**src/rtl/pipe_ctrl_pkg.sv**
```systemverilog
// Shared types and stage-control patterns for the pipeline stall controller.
package pipe_ctrl_pkg;

  typedef enum logic {
    RUN      = 1'b0,
    MEM_WAIT = 1'b1
  } state_t;

  typedef struct packed {
    logic pc_en;
    logic if_id_en;
    logic if_id_flush;
    logic id_ex_en;
    logic id_ex_flush;
    logic ex_mem_en;
    logic mem_wb_en;
  } stage_ctrl_t;

  localparam stage_ctrl_t RUN_ALL = '{pc_en: 1'b1, if_id_en: 1'b1, if_id_flush: 1'b0,
                                      id_ex_en: 1'b1, id_ex_flush: 1'b0,
                                      ex_mem_en: 1'b1, mem_wb_en: 1'b1};

  // Branch squash: everything advances, the two younger stages become NOPs.
  localparam stage_ctrl_t NOP_FLUSH = '{pc_en: 1'b1, if_id_en: 1'b1, if_id_flush: 1'b1,
                                        id_ex_en: 1'b1, id_ex_flush: 1'b1,
                                        ex_mem_en: 1'b1, mem_wb_en: 1'b1};

  localparam stage_ctrl_t HAZARD_BUBBLE = '{pc_en: 1'b0, if_id_en: 1'b0, if_id_flush: 1'b0,
                                            id_ex_en: 1'b1, id_ex_flush: 1'b1,
                                            ex_mem_en: 1'b1, mem_wb_en: 1'b1};

  localparam stage_ctrl_t FREEZE_ALL = '{pc_en: 1'b0, if_id_en: 1'b0, if_id_flush: 1'b0,
                                         id_ex_en: 1'b0, id_ex_flush: 1'b0,
                                         ex_mem_en: 1'b0, mem_wb_en: 1'b0};

endpackage

```
**src/rtl/sat_counter.sv**
```systemverilog
// Width-parameterised up-counter that sticks at all-ones; clear wins over increment.
module sat_counter #(
  parameter int W = 16
) (
  input  logic         clk,
  input  logic         rst_n,
  input  logic         clr,
  input  logic         inc,
  output logic [W-1:0] count
);

  always_ff @(posedge clk or negedge rst_n) begin
    if (!rst_n) begin
      count <= '0;
    end else if (clr) begin
      count <= '0;
    end else if (inc && (count != '1)) begin
      count <= count + 1'b1;
    end
  end

endmodule

```
**src/rtl/pipeline_stall_controller.sv**
```systemverilog
// Merges memory-wait, branch-flush and load-use stall requests into per-stage enables/flushes.
//   state    | meaning
//   RUN      | pipeline flowing; stalls/flushes decided from current inputs
//   MEM_WAIT | data memory access outstanding; whole pipe frozen, watchdog counting
module pipeline_stall_controller
  import pipe_ctrl_pkg::*;
#(
  parameter int TIMEOUT = 16,
  parameter int STAT_W  = 16
) (
  input  logic              clk,
  input  logic              rst_n,
  input  logic              hazard_detected,
  input  logic              branch_taken,
  input  logic              mem_r_en,
  input  logic              mem_w_en,
  input  logic              mem_ready,
  input  logic              stat_clr,
  output logic              pc_en,
  output logic              if_id_en,
  output logic              if_id_flush,
  output logic              id_ex_en,
  output logic              id_ex_flush,
  output logic              ex_mem_en,
  output logic              mem_wb_en,
  output logic              mem_timeout,
  output logic [STAT_W-1:0] stall_cycles,
  output logic [STAT_W-1:0] flush_events
);

  localparam int              WD_W   = $clog2(TIMEOUT + 1);
  localparam logic [WD_W-1:0] WD_MAX = WD_W'(TIMEOUT);

  state_t          state;
  state_t          state_next;
  logic [WD_W-1:0] wd;
  logic [WD_W-1:0] wd_next;
  logic            timeout_q;
  logic            mem_access;
  logic            freeze;
  logic            branch_flush;
  stage_ctrl_t     ctrl;

  // A dropped access while waiting releases the freeze just like mem_ready.
  assign mem_access = mem_r_en | mem_w_en;
  assign freeze     = mem_access & ~mem_ready;

  always_ff @(posedge clk or negedge rst_n) begin
    if (!rst_n) begin
      state     <= RUN;
      wd        <= '0;
      timeout_q <= 1'b0;
    end else begin
      state <= state_next;
      wd    <= wd_next;
      if (wd_next == WD_MAX) begin
        timeout_q <= 1'b1;
      end
    end
  end

  always_comb begin
    state_next = RUN;
    wd_next    = '0;
    if (freeze) begin
      state_next = MEM_WAIT;
      if (state == RUN) begin
        wd_next = WD_W'(1);
      end else begin
        wd_next = (wd == WD_MAX) ? wd : wd + 1'b1;
      end
    end
  end

  // Release from MEM_WAIT decodes like RUN, so a held branch lands in the release cycle.
  always_comb begin
    ctrl = RUN_ALL;
    if (freeze) begin
      ctrl = FREEZE_ALL;
    end else if (branch_taken) begin
      ctrl = NOP_FLUSH;
    end else if (hazard_detected) begin
      ctrl = HAZARD_BUBBLE;
    end
  end

  assign pc_en        = ctrl.pc_en;
  assign if_id_en     = ctrl.if_id_en;
  assign if_id_flush  = ctrl.if_id_flush;
  assign id_ex_en     = ctrl.id_ex_en;
  assign id_ex_flush  = ctrl.id_ex_flush;
  assign ex_mem_en    = ctrl.ex_mem_en;
  assign mem_wb_en    = ctrl.mem_wb_en;
  assign mem_timeout  = timeout_q;
  assign branch_flush = branch_taken & ~freeze;

  sat_counter #(.W(STAT_W)) u_stall_cnt (
    .clk   (clk),
    .rst_n (rst_n),
    .clr   (stat_clr),
    .inc   (~ctrl.pc_en),
    .count (stall_cycles)
  );

  sat_counter #(.W(STAT_W)) u_flush_cnt (
    .clk   (clk),
    .rst_n (rst_n),
    .clr   (stat_clr),
    .inc   (branch_flush),
    .count (flush_events)
  );

endmodule

```
**config.mk**
```make
export PLATFORM = asap7
export DESIGN_NAME = pipeline_stall_controller
export DESIGN_NICKNAME = d
export VERILOG_FILES = /design/src/rtl/pipe_ctrl_pkg.sv /design/src/rtl/sat_counter.sv /design/src/rtl/pipeline_stall_controller.sv
export SDC_FILE = /design/constraint.sdc
export NUM_CORES = 1
export LEC_CHECK = 0
export ABC_AREA = 1
export BUFFER_PORTS_ARGS = -buffer_cell BUFx2_ASAP7_75t_R
export CELL_PAD_IN_SITES_DETAIL_PLACEMENT = 0
export CELL_PAD_IN_SITES_GLOBAL_PLACEMENT = 1
export CORE_MARGIN = 1.5
export CORE_UTILIZATION = 41
export CORNER = BC
export DETAILED_ROUTE_END_ITERATION = 16
export PLACE_DENSITY = 0.88
export SETUP_SLACK_MARGIN = 20.0
export SLEW_MARGIN = 30
export SYNTH_ARGS = -nofsm -noshare
export SYNTH_HDL_FRONTEND = slang
export SYNTH_HIERARCHICAL = 1
export SYNTH_MINIMUM_KEEP_SIZE = 0
export SYNTH_SLANG_ARGS = --single-unit
```
**constraint.sdc**
```tcl
# times in ps, capacitances in fF
create_clock -name clk -period 201 [get_ports clk]
set_clock_uncertainty 15 [all_clocks]
set_input_delay 30.15 -clock clk [delete_from_list [all_inputs] [get_ports clk]]
set_output_delay 30.15 -clock clk [all_outputs]
set_load 1 [all_outputs]
```
Word level (Yosys, flattened, before mapping)
Cells that the tools add are included.
{"block": "totals", "ff_bits": 39, "inputBits": 8}
{"block": "op_classes", "eq_ne": 4, "bitwise_logic": 6, "n_mux": 11, "addsub": 3, "reduce_logical": 4}
{"operator": "$mux 16", "count": 4}
{"operator": "$add 16x1->16 const B", "count": 2}
{"operator": "$ne 16x16->1 const B", "count": 2}
{"operator": "$mux 7", "count": 3}
{"operator": "$mux 5", "count": 3}
{"operator": "$eq 5x5->1 const B", "count": 2}
{"operator": "$add 5x1->5 const B", "count": 1}
{"operator": "$reduce_bool 2->1", "count": 2}
{"operator": "$not 1->1", "count": 3}
{"operator": "$and 1x1->1", "count": 2}
{"operator": "$logic_and 1x1->1", "count": 2}
{"operator": "$mux 1", "count": 1}
{"operator": "$or 1x1->1", "count": 1}

Depth between registers and ports, before layout
Gate-level depths: netlist (run 1).
{"block": "logic_depth", "ltp_word": 7, "ltp_mapped": 9}

By module
Netlist (run 1), hierarchy kept.
{"module": "sat_counter", "cells_per_inst": 145, "n_inst": 2, "area_each_um2": 17.860, "seq_area_each_um2": 6.065}
{"module": "pipeline_stall_controller", "cells_per_inst": 47, "n_inst": 1, "area_each_um2": 6.226, "seq_area_each_um2": 2.654}

Worst setup path before layout (run 1)
No wires, ideal clock.
{"block": "synth_timing", "path_kind": "register to register", "start": "register u_flush_cnt.count[0]", "end": "register u_flush_cnt.count[4]", "stages_incl_launch_ff": 8, "t_arrival_ps": 181.4, "setup_slack_ps": -10.0, "synth_period_minus_slack_ps": 211.0, "cell_sequence": "DFFASRHQNx1 -> NOR2x2 -> NAND2x2 -> NOR2x2 -> AOI21x1 -> INVx1 -> OAI21x1 -> AND2x2"}
{"block": "synth_via", "elab_chain_len": 3}
{"item": "start: declaration", "line_no": "sat_counter.sv:9", "text": "output logic [W-1:0] count"}
{"item": "start signal: assignment", "line_no": "sat_counter.sv:18", "text": "count <= count + 1'b1;"}
{"item": "$add 16x1->16 or $ne 16x16->1 (tied branches)", "line_no": "sat_counter.sv:18, sat_counter.sv:17"}
{"item": "$mux 16 or $logic_and 1x1->1 (tied branches)", "line_no": "sat_counter.sv:17", "text": "end else if (inc && (count != '1)) begin"}
{"item": "$mux 16 or $reduce_bool 2->1 (tied branches)"}
Several ways; a longest one is shown, not always the timed one. The select of a mux whose other input is x is not followed.
A chain may end at the register's enable or synchronous reset.

Worst setup path after layout (run 1)
{"block": "layout_timing", "start": "register u_flush_cnt.count[8]", "end": "register u_flush_cnt.count[1]"}
{"block": "layout_via", "elab_chain_len": 3}
{"item": "$ne 16x16->1", "line_no": "sat_counter.sv:17"}
{"item": "$logic_and 1x1->1", "line_no": "sat_counter.sv:17"}
{"item": "$reduce_bool 2->1 (no source line)"}
No other way between the ends.

==> flow_summary.yaml, run 1 <==
status:
  outcome: "complete, no violations"
synthesis:
  syn_area_per_cell_um2: 0.124
  yosysWarnings: 34
  synth-xor-area-share_pct: 3.89
  synthTopCellsByArea: "DFFASRHQNx1, NAND2x1, OAI21x1"
  synthSimpleGateAreaFrac_pct: 32.6
  synth.most_common_cell: "NAND2x1"
  synth_fa_ha_area_share_pct: 0
  yosysSeqAreaShare_pct: 35.2
  ys_ff_latch: 39
  syn_area_um2: 41.9
  synthArstFlopShare_pct: 100
  synth_comb_area_leader: "simple AND/OR/NAND/NOR gates"
  synth.distinct_cells: 25
  synth_commonest_cells: "NAND2x1, INVx1, NOR2x1"
  synth_cells: 337
  yosysTopAreaCellShare_pct: 35.2
  synth_ff_type: "DFFASRHQNx1"
  synth_compound_area_share_pct: 19.4
  yosys.area.top_type: "DFFASRHQNx1"
cts:
  root_buffer: "BUFx2"
  clk_path_buf_depth: 2
  tritoncts: "built"
  clock_sinks: 39
  clk_pin_slew_ps: 29
  cts_max_level: 2
  clk_latency_ps: 41
  cts_inserted_buffers: 5
setup_path:
  critPathCaptureType: "flop"
  worstPathRequired_ps: 213
  crit_family: "flip-flops"
  critPathKind: "flop to flop"
  cpPeakStageDelay_ps: 55
  cpMostUsedCell: "NOR2x2"
  critPathSlowestCell: "DFFASRHQNx1"
  crit_path_max_fanout: 6
  start_kind: "flop"
  worst-path-buf-inv: 2
  worstPathArrival_ps: 202
  path_cells: "NOR2x2 -> NAND2x2 -> NOR2x2 -> NAND2x1 -> AOI21x1 -> BUFx6f -> INVx4 -> OAI21x1"
final_layout:
  final_util_pct: 59.7
  drive_gt1_share_pct: 46.2
  syn_to_final_growth_pct: 43.6
  insertedDiodeCount: 0
  final_nets: 523
global_routing:
  grt_max_degree: 40
  grt_pass1_wl_mm: 1.46
  first_global_vias: 3177
  grt_overflow: 0
  grt_usage_pct: 6.31
hold_path:
  hp-class: "primary input to flop"
die:
  initial_core_util_pct: 41.6
  rows: 37
  num_io_pins: 48
  die_width_um: 13.1
  die_height_um: 13.1
  dieArea_um2: 172
  core_um2: 101
route:
  via_count: 3352
  drc: 0
  drtIter0Drc: 25
  drt.antenna.violating_nets: 0
  wl_per_cell_um: 1.53
  vias_per_cell: 5.69
  wl_um: 900
  drt_pass1_iterations: 4
timing:
  hold_viol_final: 0
  finalMaxSlewViolations: 0
  max_slew.worst_pin.slew_ps: 136
  hold_slack_ps: 4.47
  layout_min_cycle_time_ps: 191
  relSlewSlack_pct: 57.6
  setup_viol: 0
  timing.final.crit_share_pct: 94.8
  rsz0062_at_grt: "true"
  max_freq_mhz: 5250
power:
  power.leakage_nw: 38.2
  ir_drop_mv: 3.71
  power_density_mw_per_mm2: 8830
run:
  drv_cap: 0
placement:
  numPortBuffers: 47
  place.gp.congestion: 0.547
  place_hpwl_um: 659
==> per-stage QoR <==
stage,setup slack [ps],power (mW),instance area [um^2],TNS (ps),instances
6_report,10.5,0.531,60.2,0,589
5_1_grt,5.37,0.552,60.2,0,589
4_1_cts,12.0,0.524,57.4,0,564
3_5_place_dp,7.39,0.325,53.2,0,528
3_3_place_gp,9.08,0.324,53.2,0,528
2_1_floorplan,-6.37,0.283,44.7,-32.4,373
==> kinds of logic after synthesis <==
| group | after synthesis |
|---|---|
| and+or+nand+nor | 145 |
| AOI/OAI and AO/OA | 70 |
| buffers and inverters | 70 |
| DFF | 39 |
| xor gates and xnor gates | 10 |
| other | 3 |
==> path summary, 6_finish.rpt <==
path,startpoint,end,slack (ps),cells past startpoint
min in group asynchronous,rst_n,wd[4],7,2
max reg2reg,u_flush_cnt/count[8],u_flush_cnt/count[1],10,8
max in group asynchronous,rst_n,u_stall_cnt/count[5],136,2
min,mem_w_en,state,4,4
min reg2reg,mem_timeout,mem_timeout,23,1
max,u_flush_cnt/count[8],u_flush_cnt/count[1],10,8
==> cell type report <==
class / count / area, um^2
clock buffer: 7 / 0.773
sequential: 39 / 14.8
multi-input combinational: 225 / 25.0
tap: 74 / 2.16
timing repair buffer: 146 / 12.7
tie: 39 / 1.71
fill: 540 / 40.7
inverter: 59 / 3.15
==> registers in the layout, indices dropped and copies added (netlist names) <==
name,cells
mem_timeout,1
u_flush_cnt/count,16
u_stall_cnt/count,16
state,1
wd,5
==> metal layers <==
| metal | wire length (um) | global-route usage (%) | up-vias |
|---|---|---|---|
| M1 | - | - | 1337 |
| M2 | 338 | 13.0 | 1843 |
| M3 | 482 | 13.9 | 138 |
| M4 | 51 | 1.53 | 34 |
| M5 | 28 | 1.92 | 0 |
| M6 | 0 | 0 | 0 |
| M7 | 0 | 0 | - |
==> power breakdown <==
part	switching (mW)	internal, mW	leakage (nW)
clock	0.0985	0.0896	0.598
combinational	0.0869	0.0674	33.6
sequential	0.00844	0.180	3.99
total	0.194	0.338	38.2
==> worst reg2reg max path, stage by stage (launching register included) <==
cell and delay (ps):
DFFASRHQNx1 55, NOR2x2 14, NAND2x2 10, NOR2x2 11, NAND2x1 9, AOI21x1 20, BUFx6f 25, INVx4 9
OAI21x1 9
==> timing repair <==
item                                   in CTS  in global routing
pin swaps                                  25                 17
gates resized for setup                    36                 32
endpoints found under the hold margin      13                  0
gates cloned                                3                  1
hold buffers                                4                  0
setup buffers                              22                 24
setup endpoints to repair                  44                 55
==> layout by cell type, fill, tap and decap left out, types with 2 or more instances in the layout <==
master        n
BUFx3        93
BUFx2        49
NAND2x1      43
OAI21x1      40
NOR2x1       40
DFFASRHQNx1  39
TIEHIx1      39
INVx1        32
NAND2x2      26
AOI21x1      22
INVx2        16
NOR2x2       10
INVx3        10
XOR2x2        8
AND2x2        7
BUFx6f        6
OR2x2         6
AO21x1        5
NAND3x1       5
AND3x1        4
BUFx4f        2
XOR2x1        2
AOI211x1      2
OR3x1         2
(Power assumes the default switching activity.)
==> run 2, diff against run 1 <==
--- a/config.mk
+++ b/config.mk
@@ -9,7 +9,8 @@
 export BUFFER_PORTS_ARGS = -buffer_cell BUFx2_ASAP7_75t_R
 export CELL_PAD_IN_SITES_DETAIL_PLACEMENT = 0
 export CELL_PAD_IN_SITES_GLOBAL_PLACEMENT = 1
-export CORE_MARGIN = 1.5
+export CORE_ASPECT_RATIO = 1.25
+export CORE_MARGIN = 1
 export CORE_UTILIZATION = 41
 export CORNER = BC
 export DETAILED_ROUTE_END_ITERATION = 16
==> run 2 against run 1 <==
Setup slack better by 0.081 ps. Sequential share of layout area is 0.65 points lower. Combinational power hardly changed. Clock power is 12% higher. First-iteration DRC count is 84% higher. Sequential cell count stayed put. Critical path type unchanged. Critical path depth stayed put. Cell area is 2.7% higher.
==> flow_summary.yaml, run 2 (synthesis results as in run 1) <==
final_layout:
  layout_common_cells: "BUFx3, BUFx2, NAND2x1"
  stdcell_area_um2: 61.8
  fillers: 541
  insertedDiodeCount: 0
  syn_to_final_growth_pct: 47.4
  final_common_cell: "BUFx3"
  top_regs: "u_flush_cnt/count x16, u_stall_cnt/count x16, wd x5"
  final_nets: 536
  drive_gt1_share_pct: 47.6
setup_path:
  worstPathRequired_ps: 214
  rr_startpoint: "u_stall_cnt/count[6]"
  cpMostUsedCell: "NAND2x1"
  critPathSlowestCell: "DFFASRHQNx1"
  critPathCaptureType: "flop"
  start_kind: "flop"
  worstPathArrival_ps: 204
  critPathKind: "flop to flop"
  reg2reg_slack_ps: 11
  cpPeakStageDelay_ps: 50
  r2r_end: "u_stall_cnt/count[2]"
  path_cells: "NOR2x1 -> NAND2x1 -> NOR2x2 -> NAND2x1 -> AOI21x1 -> BUFx3 -> NAND2x2 -> OAI21x1"
  reg2reg_depth: 8
  crit_path_max_fanout: 5
power:
  power_density_mw_per_mm2: 9010
  ir_drop_mv: 3.77
  power.leakage_nw: 40.0
  seq_power_share_pct: 34.1
  p_sw_mw: 0.199
  p_int_mw: 0.358
  clkPwrFrac_pct: 37.8
  swShare_pct: 35.7
  power_frac_comb_pct: 28.1
global_routing:
  grt_max_degree: 40
  first_global_vias: 3192
  grt_pass1_wl_mm: 1.42
  grt_overflow: 0
  grt_usage_pct: 7.26
hold_path:
  whs_endpoint: "state"
  hp-start: "mem_r_en"
  hp-class: "primary input to flop"
  whs_path_depth: 4
cts:
  clk_latency_ps: 43
  cts_inserted_buffers: 5
  root_buffer: "BUFx4"
  clock_sinks: 39
  tritoncts: "built"
  clk_path_buf_depth: 2
  clk_pin_slew_ps: 19
  cts_max_level: 2
timing:
  timing.final.crit_share_pct: 94.7
  finalMaxSlewViolations: 0
  setup_viol: 0
  max_slew.worst_pin.slew_ps: 131
  hold_slack_ps: 1.76
  hold_viol_final: 0
  relSlewSlack_pct: 59.2
  max_freq_mhz: 5250
  rsz0062_at_grt: "true"
  worst_slack_ps: 10.6
  layout_min_cycle_time_ps: 190
route:
  via_count: 3329
  m2Wirelength_um: 311
  drt_pass1_iterations: 3
  vias_per_cell: 5.45
  routed-wl-m4_um: 51
  wl_um: 877
  dr_wl_m3_um: 493
  drc: 0
  drtIter0Drc: 46
  drt.antenna.violating_nets: 0
  wl_per_cell_um: 1.44
die:
  die_width_um: 11.0
  initial_core_util_pct: 42.0
  core_um2: 99.8
  die_height_um: 13.3
  dieArea_um2: 147
  rows: 41
  num_io_pins: 48
placement:
  numPortBuffers: 47
  place_hpwl_um: 642
  placed_cell_area_um2: 53.5
  post-place-ws_ps: 6.03
  place.gp.congestion: 0.514
status:
  outcome: "complete, no violations"
run:
  drv_cap: 0
[run 2: cell types whose count changed in the layout (fill, tap and decap cells not counted), moves of 2 or more]
cell    change
BUFx2       -4
BUFx3      +12
BUFx4       +5
BUFx4f      -2
BUFx6f      +3
INVx1       +2
INVx2       -2
INVx4       +2
[run 2: per-stage QoR]
stage / total power [mW] / util, % / std cells / setup TNS (ps)
CTS: 0.549 / 58.2 / 578 / 0
detailed placement: 0.325 / 53.6 / 536 / 0
finish: 0.557 / 62.0 / 611 / 0
global placement: 0.324 / 53.6 / 536 / 0
floorplan: 0.283 / - / 373 / -32.4
global route: 0.577 / 62.0 / 611 / 0
[run 2: routing by layer]
| layer | GRT usage [%] | share of wire (%) | up-vias |
|---|---|---|---|
| M1 | - | - | 1363 |
| M2 | 14.3 | 35 | 1839 |
| M3 | 16.5 | 56 | 101 |
| M4 | 2.27 | 5.8 | 26 |
| M5 | 2.04 | 2.3 | 0 |
| M6 | 0 | 0 | 0 |
| M7 | 0 | 0 | - |
[run 2: critical path: cells and delay by family (launching register included)]
family	cells	cell delay, ps
simple gates	5	56
flops	1	50
buf+inv	1	25
compound gates	2	27
[run 2: area by class of cell]
class	count	area, um^2	share of cell area (%)
clock inverter	1	0.0875	0.141
clock buffer	7	0.860	1.39
tie	39	1.71	2.76
multi-input combinational	225	25.1	40.6
sequential	39	14.8	23.9
timing repair buffer	159	13.8	22.3
tap	82	2.39	3.87
inverter	59	3.13	5.07
[run 2: power by group through the flow]
stage	clock, mW	sequential, mW	combinational [mW]
final	0.210	0.190	0.157
after global routing	0.223	0.190	0.164
after CTS	0.214	0.190	0.145
after detailed placement	0	0.195	0.130
after global placement	0	0.195	0.129
after floorplan	0	0.200	0.0834
[run 2: what timing repair did]
action	CTS	global route
resized for setup	30	31
setup buffers	29	33
hold buffers	4	0
endpoints found under the hold margin	21	0
setup endpoints to repair	50	53
gates cloned	1	0
pin swaps	25	25
[run 2: worst max path at each step]
stage,from,to,slack (ps),cells past startpoint
final,u_stall_cnt/count[6],u_stall_cnt/count[2],11,8
after global routing,u_stall_cnt/count[6],u_stall_cnt/count[2],5,8
after CTS,u_flush_cnt/count[2],u_flush_cnt/count[0],10,8
after detailed placement,u_flush_cnt/count[0],u_flush_cnt/count[0],6,8
after global placement,mem_ready,u_stall_cnt/count[4],9,10
after floorplan,u_flush_cnt/count[0],u_flush_cnt/count[4],-6,7
==> run 3, diff against run 2 <==
--- a/config.mk
+++ b/config.mk
@@ -11,10 +11,11 @@
 export CELL_PAD_IN_SITES_GLOBAL_PLACEMENT = 1
 export CORE_ASPECT_RATIO = 1.25
 export CORE_MARGIN = 1
-export CORE_UTILIZATION = 41
+export CORE_UTILIZATION = 50
 export CORNER = BC
+export CTS_BUF_LIST = BUFx4_ASAP7_75t_R
 export DETAILED_ROUTE_END_ITERATION = 16
-export PLACE_DENSITY = 0.88
+export PLACE_DENSITY = 0.95
 export SETUP_SLACK_MARGIN = 20.0
 export SLEW_MARGIN = 30
 export SYNTH_ARGS = -nofsm -noshare
==> constraint.sdc (replaced) <==
# times in ps, capacitances in fF
create_clock -name clk -period 220 [get_ports clk]
set_clock_uncertainty 15 [all_clocks]
set_input_delay 33 -clock clk [delete_from_list [all_inputs] [get_ports clk]]
set_output_delay 33 -clock clk [all_outputs]
set_load 1 [all_outputs]
==> run 3 against run 2 <==
Clock power is 24% lower. Critical path depth stayed put. Die area is 15% lower. Critical path type unchanged. Largest power group is now registers. Highest routed layer unchanged.
==> flow_summary.yaml, run 3 (synthesis results as in run 1) <==
status:
  outcome: "complete, no violations"
global_routing:
  grt_max_degree: 40
  grt_usage_pct: 8.23
  grt_pass1_wl_mm: 1.32
  use_m4_pct: 2.75
  use_m3_pct: 18.4
  grtUsagem2_pct: 16.0
  grt.busiest_layer: "M3"
  first_global_vias: 3092
  grt_overflow: 0
timing:
  fin_tns_setup_ps: 0
  hold_viol_final: 0
  rsz0062_at_grt: "true"
  relSlewSlack_pct: 58.8
  timing.final.crit_share_pct: 89.2
  layout_min_cycle_time_ps: 196
  max_slew.worst_pin.slew_ps: 132
  setup_viol: 0
  finalMaxSlewViolations: 0
  max_freq_mhz: 5100
cts:
  cts_inserted_buffers: 5
  cts_max_level: 2
  tritoncts: "built"
  clock_sinks: 39
  clk_pin_slew_ps: 19
  root_buffer: "BUFx4"
  clk_path_buf_depth: 2
  clk_latency_ps: 43
route:
  drt_pass1_iterations: 3
  via_count: 3062
  drc: 0
  wl_um: 785
  wl_per_cell_um: 1.46
  routed-wl-m4_um: 58
  m2Wirelength_um: 268
  dr_wl_m3_um: 427
  vias_per_cell: 5.70
  drtIter0Drc: 48
  drt.antenna.violating_nets: 0
hold_path:
  hp-class: "primary input to flop"
  hp-start: "mem_r_en"
  whs_path_depth: 4
  whs_endpoint: "state"
run:
  drv_cap: 0
setup_path:
  critPathKind: "flop to flop"
  worstPathRequired_ps: 235
  cpMostUsedCell: "NAND2x1"
  r2r_end: "u_stall_cnt/count[1]"
  reg2reg_depth: 8
  reg2reg_slack_ps: 24
  rr_startpoint: "u_stall_cnt/count[9]"
  cpPeakStageDelay_ps: 52
  start_kind: "flop"
  crit_family: "simple AND/OR/NAND/NOR gates"
  critPathCaptureType: "flop"
  critPathSlowestCell: "DFFASRHQNx1"
  path_cells: "NOR2x2 -> NAND2x1 -> NOR2x1 -> NAND2x1 -> AOI21x1 -> BUFx6f -> INVx1 -> OAI21x1"
  worst-path-buf-inv: 2
  crit_path_max_fanout: 11
  worstPathArrival_ps: 211
  worst-path-stages: 8
final_layout:
  drive_gt1_share_pct: 29.6
  stdcell_area_um2: 53.1
  layout_common_cells: "NAND2x1, INVx1, BUFx2"
  syn_to_final_growth_pct: 26.7
  final_common_cell: "NAND2x1"
  final_nets: 470
  fillers: 468
  top_regs: "u_flush_cnt/count x16, u_stall_cnt/count x16, wd x5"
  insertedDiodeCount: 0
power:
  ir_drop_mv: 2.85
  fin_total_pwr_mw: 0.447
  power_density_mw_per_mm2: 8420
  power.leakage_nw: 28.5
placement:
  numPortBuffers: 47
  place.gp.congestion: 0.531
  place_hpwl_um: 606
  placed_cell_area_um2: 50.5
die:
  initial_core_util_pct: 51.5
  die_height_um: 12.2
  num_io_pins: 48
  core_um2: 81.5
  rows: 37
  die_width_um: 10.2
  dieArea_um2: 125
==> run 3: layer usage <==
layer	share of wire, %	vias up
M1	-	1231
M2	34	1667
M3	54	135
M4	7.4	29
M5	3.9	0
M6	0	0
M7	0	-
==> run 3: layout make-up <==
| type | instances | area (um^2) | share of cell area, % |
|---|---|---|---|
| multi-input cells | 225 | 23.5 | 44.2 |
| flip-flops and latches | 39 | 14.8 | 27.8 |
| repair buffers | 93 | 7.63 | 14.4 |
| inverters | 59 | 2.64 | 4.97 |
| well taps | 74 | 2.16 | 4.06 |
| tie cells | 39 | 1.71 | 3.21 |
| clock buffers | 5 | 0.510 | 0.960 |
| clock inverters | 3 | 0.233 | 0.439 |
==> run 3: worst register-to-register path, delay by kind of cell, from the launching register on <==
kind,cells,stage delay (ps)
and+or+nand+nor,4,55
DFF,1,51
buffers and inverters,2,36
AOI/OAI and AO/OA,2,25
==> run 3: timing repair <==
| action | CTS | global route |
|---|---|---|
| resized for setup | 1 | 6 |
| hold buffers | 4 | 0 |
| hold endpoints to repair | 3 | 0 |
| setup buffers | 5 | 10 |
| endpoints found under the setup margin | 11 | 29 |
| pin swaps | 3 | 2 |
==> run 3: worst max-delay path by stage <==
stage | startpoint | to | slack [ps]
6_report | u_stall_cnt/count[9] | u_stall_cnt/count[1] | 24
5_1_grt | u_stall_cnt/count[9] | u_stall_cnt/count[1] | 16
4_1_cts | u_stall_cnt/count[9] | u_stall_cnt/count[1] | 17
3_5_place_dp | u_stall_cnt/count[8] | u_stall_cnt/count[4] | 17
3_3_place_gp | u_stall_cnt/count[9] | u_stall_cnt/count[1] | 19
2_1_floorplan | u_flush_cnt/count[0] | u_flush_cnt/count[4] | 12
==> run 3: stage by stage <==
stage	hold WS, ps	instances	util, %	worst slack (ps)
finish	3.50	537	65.2	23.7
CTS	2.96	527	63.9	17.1
detailed placement	23.0	510	62.0	17.4
global placement	22.2	510	62.0	18.5
floorplan	1.10	373	-	12.1
global route	3.16	537	65.2	16.3
==> run 3: power breakdown <==
group | switching, mW | internal, mW | total [mW]
clock | 0.0973 | 0.0623 | 0.160
combinational | 0.0690 | 0.0451 | 0.114
sequential | 0.00821 | 0.165 | 0.174
